===== src/rtl/regfile_dumper.sv =====
// regfile_dumper: walks a dual-read-port register file in pairs and streams
// each register's (address, value) over a valid/ready interface.
// Optional feature macro: DUMP_CHECKSUM_EN adds a running XOR of accepted beats.
module regfile_dumper #(
  parameter int unsigned XLEN  = 32,
  parameter int unsigned AW    = 5,
  parameter int unsigned NREGS = 32
) (
  input  logic            clk_i,
  input  logic            rst_ni,
  input  logic            start_i,
  output logic            busy_o,
  output logic            done_o,
  output logic [AW-1:0]   a1_o,
  output logic [AW-1:0]   a2_o,
  input  logic [XLEN-1:0] rd1_i,
  input  logic [XLEN-1:0] rd2_i,
  output logic            out_valid_o,
  input  logic            out_ready_i,
  output logic [AW-1:0]   out_addr_o,
  output logic [XLEN-1:0] out_data_o
`ifdef DUMP_CHECKSUM_EN
  ,
  output logic [XLEN-1:0] checksum_o
`endif
);

  typedef enum logic [2:0] {StIdle, StRead, StSend0, StSend1, StDone} state_e;

  // Base of the final pair; avoids an AW-bit overflow when comparing ptr+2 to NREGS.
  localparam logic [AW-1:0] LastPtr = AW'(NREGS - 2);

  state_e          state_q;
  logic [AW-1:0]   ptr_q;
  logic [XLEN-1:0] buf1_q;
  logic            busy_q;
  logic            done_q;
  logic [AW-1:0]   a1_q;
  logic [AW-1:0]   a2_q;
  logic            valid_q;
  logic [AW-1:0]   addr_q;
  // data_q also serves as the even-register capture (buf0); only registered
  // values ever reach out_data, so there is no path from RD1/RD2 to the output.
  logic [XLEN-1:0] data_q;
`ifdef DUMP_CHECKSUM_EN
  logic [XLEN-1:0] checksum_q;
`endif

  // Dump sequencer: state, pair pointer, capture buffer and registered outputs.
  always_ff @(posedge clk_i) begin
    if (!rst_ni) begin
      state_q    <= StIdle;
      ptr_q      <= '0;
      buf1_q     <= '0;
      busy_q     <= 1'b0;
      done_q     <= 1'b0;
      a1_q       <= '0;
      a2_q       <= '0;
      valid_q    <= 1'b0;
      addr_q     <= '0;
      data_q     <= '0;
`ifdef DUMP_CHECKSUM_EN
      checksum_q <= '0;
`endif
    end else begin
      done_q <= 1'b0;
      case (state_q)
        StIdle: begin
          if (start_i) begin
            state_q    <= StRead;
            ptr_q      <= '0;
            busy_q     <= 1'b1;
            a1_q       <= '0;
            a2_q       <= AW'(1);
`ifdef DUMP_CHECKSUM_EN
            checksum_q <= '0;
`endif
          end
        end
        StRead: begin
          // Snapshot both registers of the pair on this edge.
          data_q  <= rd1_i;
          buf1_q  <= rd2_i;
          addr_q  <= ptr_q;
          valid_q <= 1'b1;
          a1_q    <= '0;
          a2_q    <= '0;
          state_q <= StSend0;
        end
        StSend0: begin
          if (out_ready_i) begin
            addr_q     <= ptr_q + AW'(1);
            data_q     <= buf1_q;
`ifdef DUMP_CHECKSUM_EN
            checksum_q <= checksum_q ^ data_q;
`endif
            state_q    <= StSend1;
          end
        end
        StSend1: begin
          if (out_ready_i) begin
            valid_q    <= 1'b0;
`ifdef DUMP_CHECKSUM_EN
            checksum_q <= checksum_q ^ data_q;
`endif
            if (ptr_q == LastPtr) begin
              state_q <= StDone;
              busy_q  <= 1'b0;
              done_q  <= 1'b1;
            end else begin
              ptr_q   <= ptr_q + AW'(2);
              a1_q    <= ptr_q + AW'(2);
              a2_q    <= ptr_q + AW'(3);
              state_q <= StRead;
            end
          end
        end
        // start is deliberately not sampled here.
        StDone: begin
          state_q <= StIdle;
        end
        default: begin
          state_q <= StIdle;
        end
      endcase
    end
  end

  assign busy_o      = busy_q;
  assign done_o      = done_q;
  assign a1_o        = a1_q;
  assign a2_o        = a2_q;
  assign out_valid_o = valid_q;
  assign out_addr_o  = addr_q;
  assign out_data_o  = data_q;
`ifdef DUMP_CHECKSUM_EN
  assign checksum_o  = checksum_q;
`endif

endmodule


===== config.mk =====
export PLATFORM = asap7
export DESIGN_NAME = regfile_dumper
export DESIGN_NICKNAME = d
export VERILOG_FILES = /design/src/rtl/regfile_dumper.sv
export SDC_FILE = /design/constraint.sdc
export NUM_CORES = 1
export LEC_CHECK = 0
export BUFFER_PORTS_ARGS = -buffer_cell BUFx2_ASAP7_75t_R
export CAP_MARGIN = 20
export CORE_MARGIN = 0.75
export CORE_UTILIZATION = 31
export CORNER = BC
export CTS_CLUSTER_SIZE = 8
export DETAILED_ROUTE_END_ITERATION = 7
export SKIP_CTS_REPAIR_TIMING = 1
export SLEW_MARGIN = 30
export SYNTH_ARGS = -nofsm -noshare
export SYNTH_HDL_FRONTEND = slang
export SYNTH_SLANG_ARGS = --single-unit

===== constraint.sdc =====
# times in ps, capacitances in fF
create_clock -name clk_i -period 370 [get_ports clk_i]
set_input_delay 55.5 -clock clk_i [delete_from_list [all_inputs] [get_ports clk_i]]
set_output_delay 55.5 -clock clk_i [all_outputs]
set_load 2 [all_outputs]

# Word-level counts from Yosys, hierarchy flattened
# Index checks and enable logic that the tools add are counted.
# totals
wordCells	59
output_inout_bits	50
input_bits	68
register_bits	90
# classes
eq_ne	9
n_reduce_logical	12
muxes	25
n_addsub	3
# ops
op	count
32-bit one-hot mux with 2 select lines	1
5-bit two-way mux	7
32-bit two-way mux	1
5-bit one-hot mux with 3 select lines	2
5-bit one-hot mux with 2 select lines	2
3-bit two-way mux	4
3-bit one-hot mux with 4 select lines	1
4-bit AND reduction	3
5-bit by 2-bit adder with 5-bit output (second input constant)	2
2-bit inequality test (second input constant)	5
3-bit by 2-bit equality test with 1-bit output (second input constant)	2
3-bit AND reduction	2
2-bit nonzero test	3
5-bit by 1-bit adder with 5-bit output (second input constant)	1
5-bit equality test (second input constant)	1
1-bit two-way mux	5
1-bit one-hot mux with 2 select lines	2
2-bit AND reduction	2
3-bit by 1-bit equality test with 1-bit output (second input constant)	1
3-bit logical NOT	1
3-bit nonzero test	1

# Logic depth before layout (Yosys ltp)
# Gate-level depths: netlist of run 1.
# logic_depth
word_depth	4
ltp_mapped	8
mapped_depth_nobuf	5

# Least setup slack after synthesis of run 1
# No wires, ideal clock.
# synth_path
kind	flip-flop to flip-flop
from	register state_q[0]
to	register data_q[19], in the netlist out_data_o[19]
period_less_slack_ps	188.7
setup_time_ps	15.2
path_stages_with_launch	8
t_arrival_ps	173.5
slack_ps	181.3
required_ps	354.8
n_path_buf	2
cell_sequence	DFFHQNx1 INVx1 OR3x1 OA21x2 BUFx6f BUFx6f NAND2x1 OA211x2
# synth_via
elab_chain_len	3
elab_cells_between_ends	6
classes_between	3 x eq/ne; 1 x mux; 2 x reduce/logical
# synth_rtl
item	line	rtl
start, declared	33	state_e state_q;
start signal, assigned	52	state_q <= StIdle;
start signal, assigned	70	state_q <= StRead;
start signal, assigned	88	state_q <= StSend0;
3-bit by 2-bit equality test with 1-bit output or 3-bit by 1-bit equality test with 1-bit output (tied branches)	67	case (state_q)
2-bit inequality test (no source line) or 2-bit nonzero test (tied branches)	n/a	
2-bit AND reduction (no source line)	n/a	
end signal, assigned	82	data_q <= rd1_i;
end signal, assigned	93	data_q <= buf1_q;
end, declared	44	logic [XLEN-1:0] data_q;
# Parallel ways exist; a longest one is shown, timed or not.
# A chain may end at the register's enable or synchronous reset.

# Worst setup path after layout of run 1
# layout_path
from	register state_q[0]
to	register data_q[31], in the netlist out_data_o[31]
# Same word-level chain as after synthesis.

==> impl_metrics.tcl, run 1 <==
set metrics [dict create \
    status "finished clean" \
    vdd_drop_max_v 0.00391 \
    grt.total_usage 0.0599 \
    numCtsBuffers 9 \
    async_flop_share 0 \
    fin_crit_ps 255 \
    maxSlewViolCount 0 \
    p_per_area_mw_per_mm2 14800 \
    wl_um 1080 \
    nets 604 \
    synth_common_cells "DFFHQNx1 (86), NAND2x1 (72), OA211x2 (70)" \
    final_cells 639 \
    path_clk_slew_ps 19 \
    place_inst 623 \
    synthCells 442 \
    dpl-instance-area_um2 64.8 \
    grt_max_degree 87 \
    synthesis.nets 510 \
    seq_area_frac_synth 0.441 \
    seq_area_um2 25.1 \
    yosys.area.top_type "DFFHQNx1" \
    cap_violations 0 \
    core_area_um2 179 \
    finalSetupTns_ps 0 \
    multi_input_area_um2 25.4 \
    crit_fanout 65 \
    drive_gt1_frac 0.425 \
    dr_wl_m3_um 480 \
    fin_worst_skew_ps 3.08 \
    total_power_mw 0.985 \
    rsz0062_at_grt "no" \
    worstSetupPathType "flop to flop" \
    area_growth_pct 17.3 \
    drt_first_pass_iters 4 \
    fp.dieW_um 15.0 \
    first_global_vias 3848 \
    worst_pin_slew_ps 195 \
    power_switching_mw 0.296 \
    vias_per_cell 6.16 \
    crit_arrival_ps 295 \
    wl_m2_um 460 \
    p_comb_frac 0.286 \
    internal-power_mw 0.689 \
    cts_buffer_depth 2 \
    clock.fmax_ghz 3.92 \
    first_iter_violations 114 \
    grt_pass1_wl_um 1750 \
    timing.final.ws_setup_ps 115 \
    cts-root-buf "BUFx4" \
    start_util 0.318 \
    crit_path_end_kind "flop" \
    power_frac_seq 0.477 \
    post-place-ws_ps 128 \
    clock_power_share 0.237 \
    drc 0 \
    max-slew-margin-rel 0.391 \
    num_rows 49 \
    cp.required_ps 410 \
    netlist_top_cells_area "DFFHQNx1 (44%), OA211x2 (14%), NAND2x1 (11%), NOR2x1 (6.3%), AO21x1 (5.5%)" \
    cts_tree "built" \
    io_pins 118 \
    yosys.area.top_type_share 0.441 \
    fin_util 0.373 \
    synthFlopType "DFFHQNx1" \
    wl_per_cell_um 1.70 \
    period_share 0.689 \
    die_area_um2 226 \
    fill_cells 902 \
    synthesis.area_um2 56.8 \
    grt-ovfl-total 0 \
    leakage_nw 38.4 \
    clk_latency_ps 48 \
    avgSynthCellArea_um2 0.129 \
    swShare 0.301 \
    finalHoldViolations 0 \
    setup_viol 0 \
    critPathLaunchType "flop" \
    place_hpwl_um 758 \
    vias 3937 \
    diodes 0 \
    numClockSinks 86 \
    die_y_um 15.0 \
    timing.hold.ws_ps 25.1 \
    hp-class "input port to flop" \
    synth.ff_latch_count 86 \
    htreeDepth 3 \
    stdcell_area_um2 66.7 \
    io_buffers 116 \
    routed-wl-m4_um 89 \
    synth_most_common_cell "DFFHQNx1" \
    ys_types 26 \
    synth-warning-count 1 \
    gp_congestion 0.536 \
    final_antenna_net_count 0 \
]
[power groups by stage]
| stage | Clock (mW) | Sequential (mW) | Combinational [mW] |
|---|---|---|---|
| 4_1_cts | 0.237 | 0.470 | 0.283 |
| 6_report | 0.234 | 0.470 | 0.282 |
| 2_1_floorplan | 0 | 0.478 | 0.241 |
| 5_1_grt | 0.248 | 0.472 | 0.297 |
| 3_3_place_gp | 0 | 0.483 | 0.279 |
| 3_5_place_dp | 0 | 0.483 | 0.282 |
[layer usage]
layer	part of all wire	track usage	vias to the layer above
M1	-	-	1642
M2	0.42	0.133	2043
M3	0.44	0.108	185
M4	0.082	0.0279	67
M5	0.050	0.0277	0
M6	0	0	0
M7	0	0	-
[cells in the final DEF (no fill, tap or decap), drive strengths merged]
master	n
BUF	134
DFFHQN	86
NAND2	72
OA211	70
INV	60
NOR2	41
AO21	36
OA21	13
AND4	7
AND3	5
AND2	4
OR3	4
OAI22	2
OR4	1
OR2	1
AOI21	1
XOR2	1
OAI21	1
AO22	1
TIELO	1
[layout make-up]
class	instances	area share
clock buffers	14	0.0254
well taps	98	0.0429
clock inverters	2	0.00219
flip-flops and latches	86	0.376
repair buffers	120	0.133
inverters	58	0.0385
tie cells	1	0.000656
multi-input cells	260	0.381
[registers in the layout (all words and copies together), names as in the netlist]
name,cells
buf1_q,32
out_data_o,32
out_addr_o,5
a1_o,4
ptr_q,4
a2_o,3
state_q,3
busy_o,1
done_o,1
out_valid_o,1
[worst paths after layout]
path,depth (start not counted),endpoint,start,slack [ps]
max,6,out_data_o[31],state_q[0],115
min,2,buf1_q[1],rd2_i[1],25
max reg2reg,6,out_data_o[31],state_q[0],115
min reg2reg,2,out_valid_o,out_valid_o,49
[critical path, cell delays in order (launching register included)]
cell and delay [ps]:
DFFHQNx1 55, INVx1 21, OR3x2 28, BUFx3 42, NOR2x1 22, AO21x1 15
OA211x2 19
[cell families (layout without fill, tap and decap cells)]
logic type      count (synthesis)  in the layout  synth area share
simple gates                  135            135             0.210
compound gates                124            124             0.234
buf+inv                        95            194             0.111
flops                          86             86             0.441
other cells                     1              1          0.000770
xor+xnor                        1              1           0.00282
Note: power is estimated with default switching activity, not from simulation.
==> run 2: changes to the inputs <==
Clock period 370 ps to 240 ps, I/O delays scaled along.
==> impl_metrics.tcl, run 2 (synthesized netlist as in run 1, its figures left out) <==
set metrics [dict create \
    status "finished clean" \
    rsz0062_at_grt "no" \
    clock_power_share 0.232 \
    io_buffers 116 \
    internal-power_mw 1.06 \
    start_util 0.318 \
    multi_input_area_um2 25.4 \
    worst_pin_slew_ps 171 \
    final_cells 642 \
    period_share 0.989 \
    cts_tree "built" \
    first_global_vias 3840 \
    setup_viol 0 \
    timing.final.ws_setup_ps 2.62 \
    power_frac_seq 0.481 \
    vias_per_cell 6.10 \
    finalHoldViolations 0 \
    first_iter_violations 86 \
    worstSetupPathType "flop to flop" \
    fin_worst_skew_ps 2.96 \
    seq_area_um2 25.1 \
    final_antenna_net_count 0 \
    path_clk_slew_ps 19 \
    vias 3917 \
    htreeDepth 3 \
    critPathLaunchType "flop" \
    die_y_um 15.0 \
    dr_wl_m3_um 460 \
    swShare 0.298 \
    cts-root-buf "BUFx4" \
    fill_cells 898 \
    wl_m2_um 464 \
    crit_fanout 65 \
    diodes 0 \
    numClockSinks 86 \
    finalSetupTns_ps 0 \
    area_growth_pct 18.2 \
    fin_crit_ps 237 \
    io_pins 118 \
    clock.fmax_ghz 4.21 \
    p_comb_frac 0.287 \
    routed-wl-m4_um 93 \
    grt_pass1_wl_um 1750 \
    total_power_mw 1.50 \
    maxSlewViolCount 0 \
    final_common_cell "BUFx2" \
    cp.required_ps 281 \
    drc 0 \
    wl_per_cell_um 1.68 \
    hp-class "input port to flop" \
    crit_arrival_ps 278 \
    most-common-layout-cells "BUFx2 (121), DFFHQNx1 (86), NAND2x1 (72)" \
    vdd_drop_max_v 0.00630 \
    numCtsBuffers 9 \
    power_switching_mw 0.448 \
    gp_congestion 0.521 \
    die_area_um2 226 \
    place_inst 627 \
    grt_max_degree 68 \
    clk_latency_ps 48 \
    crit_path_end_kind "flop" \
    grt.total_usage 0.0603 \
    cap_violations 0 \
    post-place-ws_ps 35.1 \
    drive_gt1_frac 0.428 \
    core_area_um2 179 \
    fp.dieW_um 15.0 \
    drt_first_pass_iters 3 \
    wl_um 1080 \
    place_hpwl_um 774 \
    leakage_nw 39.1 \
    num_rows 49 \
    grt-ovfl-total 0 \
    cts_buffer_depth 2 \
    max-slew-margin-rel 0.464 \
    p_per_area_mw_per_mm2 22400 \
    nets 608 \
]
## run 2: changes by cell type in the layout (fill, tap and decap cells not counted)
cell and change:
BUFx6f +5, BUFx2 +2, INVx3 -2, BUFx3 -1, BUFx4f -1
## run 2: worst paths after layout
kind,startpoint,to,slack (ps),cells after the start
max,state_q[0],out_data_o[25],3,6
min,rd2_i[28],buf1_q[28],6,2
max reg2reg,state_q[0],out_data_o[25],3,6
min reg2reg,out_valid_o,out_valid_o,48,2
## run 2: critical path, cell delays in order (launching register included)
cell and delay (ps):
DFFHQNx1 54, INVx1 21, OR3x2 29, BUFx6f 21, NOR2x1 19, AO21x1 15
OA211x2 19
## run 2: area by class of cell
cell class	count	share of cell area
Timing Repair Buffer	124	0.141
Sequential cell	86	0.373
Inverter	58	0.0382
Clock buffer	15	0.0256
Tap cell	98	0.0425
Multi-Input combinational cell	260	0.378
Tie cell	1	0.000651
## run 2: per-layer routing
layer,track usage,share of wire
M7,0,0
M4,0.0232,0.086
M5,0.0332,0.058
M2,0.137,0.43
M6,0,0
M3,0.105,0.43
## run 2: power groups by stage
| stage | registers [mW] | clock network (mW) | logic [mW] |
|---|---|---|---|
| after floorplan | 0.737 | 0 | 0.372 |
| after global placement | 0.744 | 0 | 0.430 |
| after detailed placement | 0.744 | 0 | 0.432 |
| after CTS | 0.724 | 0.356 | 0.435 |
| after global routing | 0.727 | 0.371 | 0.458 |
| final | 0.722 | 0.349 | 0.432 |
## run 2: metrics by stage
step / area [µm²] / hold WS (ps) / util
floorplan: 56.8 / 46.6 / -
detailed placement: 65.5 / 48.5 / 0.367
finish: 67.2 / 5.77 / 0.376
global route: 67.2 / 1.24 / 0.376
CTS: 67.2 / 3.67 / 0.376
global placement: 65.5 / 48.2 / 0.367
==> run 3: changes to the inputs <==
Settings changed: BUFFER_PORTS_ARGS -buffer_cell BUFx2_ASAP7_75t_R to -buffer_cell BUFx4_ASAP7_75t_R.
==> impl_metrics.tcl, run 3 (synthesized netlist as in run 1, its figures left out) <==
set metrics [dict create \
    setup_viol 0 \
    cap_violations 0 \
    clock.fmax_ghz 4.80 \
    finalSetupTns_ps 0 \
    critPathLaunch "state_q[0]" \
    fp.dieW_um 15.0 \
    numClockSinks 86 \
    total_power_mw 1.58 \
    crit_path_end_kind "flop" \
    cts-root-buf "BUFx4" \
    status "finished clean" \
    fin_worst_skew_ps 3.45 \
    diodes 0 \
    vias 4015 \
    nets 606 \
    numCtsBuffers 9 \
    critPathLaunchType "flop" \
    area_growth_pct 24.2 \
    hp-class "input port to flop" \
    first_global_vias 3785 \
    drc 0 \
    drt_first_pass_iters 3 \
    p_per_area_mw_per_mm2 22400 \
    hp-start "rd2_i[14]" \
    io_buffers 116 \
    final_common_cell "BUFx4" \
    first_iter_violations 102 \
    grt_max_degree 87 \
    htreeDepth 3 \
    fin_crit_ps 208 \
    post-place-ws_ps 36.1 \
    cts_tree "built" \
    fin_util 0.395 \
    clk_latency_ps 49 \
    wl_um 1090 \
    grt_pass1_wl_um 1750 \
    final_antenna_net_count 0 \
    vias_per_cell 6.26 \
    cp.required_ps 280 \
    period_share 0.867 \
    max-slew-margin-rel 0.617 \
    crit_fanout 38 \
    vdd_drop_max_v 0.00403 \
    place_hpwl_um 769 \
    drive_gt1_frac 0.427 \
    worstSetupPathType "flop to flop" \
    fill_cells 889 \
    leakage_nw 42.9 \
    finalHoldViolations 0 \
    most-common-layout-cells "BUFx4 (125), DFFHQNx1 (86), NAND2x1 (72)" \
    timing.final.ws_setup_ps 31.9 \
    crit_arrival_ps 249 \
    die_area_um2 226 \
    worst_pin_slew_ps 122 \
    rsz0062_at_grt "no" \
    num_rows 49 \
    grt.total_usage 0.0602 \
    start_util 0.318 \
    die_y_um 15.0 \
    r2r_start "state_q[0]" \
    cts_buffer_depth 2 \
    wl_per_cell_um 1.69 \
    core_area_um2 179 \
    gp_congestion 0.534 \
    grt-ovfl-total 0 \
    path_clk_slew_ps 21 \
    io_pins 118 \
    maxSlewViolCount 0 \
]
==> run 3: changes by cell type in the layout (fill, tap and decap cells not counted), sizes merged <==
cell  change
BUF       -2
INV       +1
==> run 3: metal layers <==
layer	global-route usage	routed length (µm)	vias up	share of wire
M7	0	0	-	0
M3	0.107	468	228	0.43
M4	0.0264	95	69	0.088
M6	0	0	0	0
M2	0.136	462	2072	0.43
M5	0.0284	58	0	0.053
M1	-	-	1646	-
==> run 3: layout make-up <==
type	instances	area (µm²)	share of cell area
tie	1	0.0437	0.000619
multi-input combinational	260	25.4	0.360
sequential	86	25.1	0.355
timing repair buffer	122	12.6	0.178
tap	98	2.86	0.0405
clock buffer	15	1.97	0.0279
inverter	58	2.57	0.0363
clock inverter	1	0.0729	0.00103
==> run 3: worst paths after layout <==
| check | slack [ps] | end | cells after the start |
|---|---|---|---|
| worst max register to register | 32 | out_data_o[7] | 6 |
| worst max-delay path | 32 | out_data_o[7] | 6 |
| worst min-delay path | 10 | buf1_q[14] | 2 |
| worst min register to register | 49 | out_valid_o | 2 |
==> run 3: per-stage QoR <==
step,hold slack [ps],area [µm²],std cells
final,9.96,70.6,641
after global routing,6.97,70.6,641
after CTS,8.74,70.6,641
after detailed placement,48.9,68.6,625
after global placement,49.6,68.6,625
after floorplan,46.6,56.8,442
==> run 3: worst max-delay path, stage by stage (launching register included) <==
cell and delay [ps]:
DFFHQNx1 54, INVx1 21, OR3x2 31, OA21x2 22, BUFx6f 20, NAND2x1 15
OA211x2 21
==> run 3: report_power, final <==
group	total, mW	internal, mW	switching [mW]	leakage, nW
clock network	0.390	0.205	0.184	1.68
logic	0.472	0.260	0.212	27.2
registers	0.723	0.663	0.0601	14.0
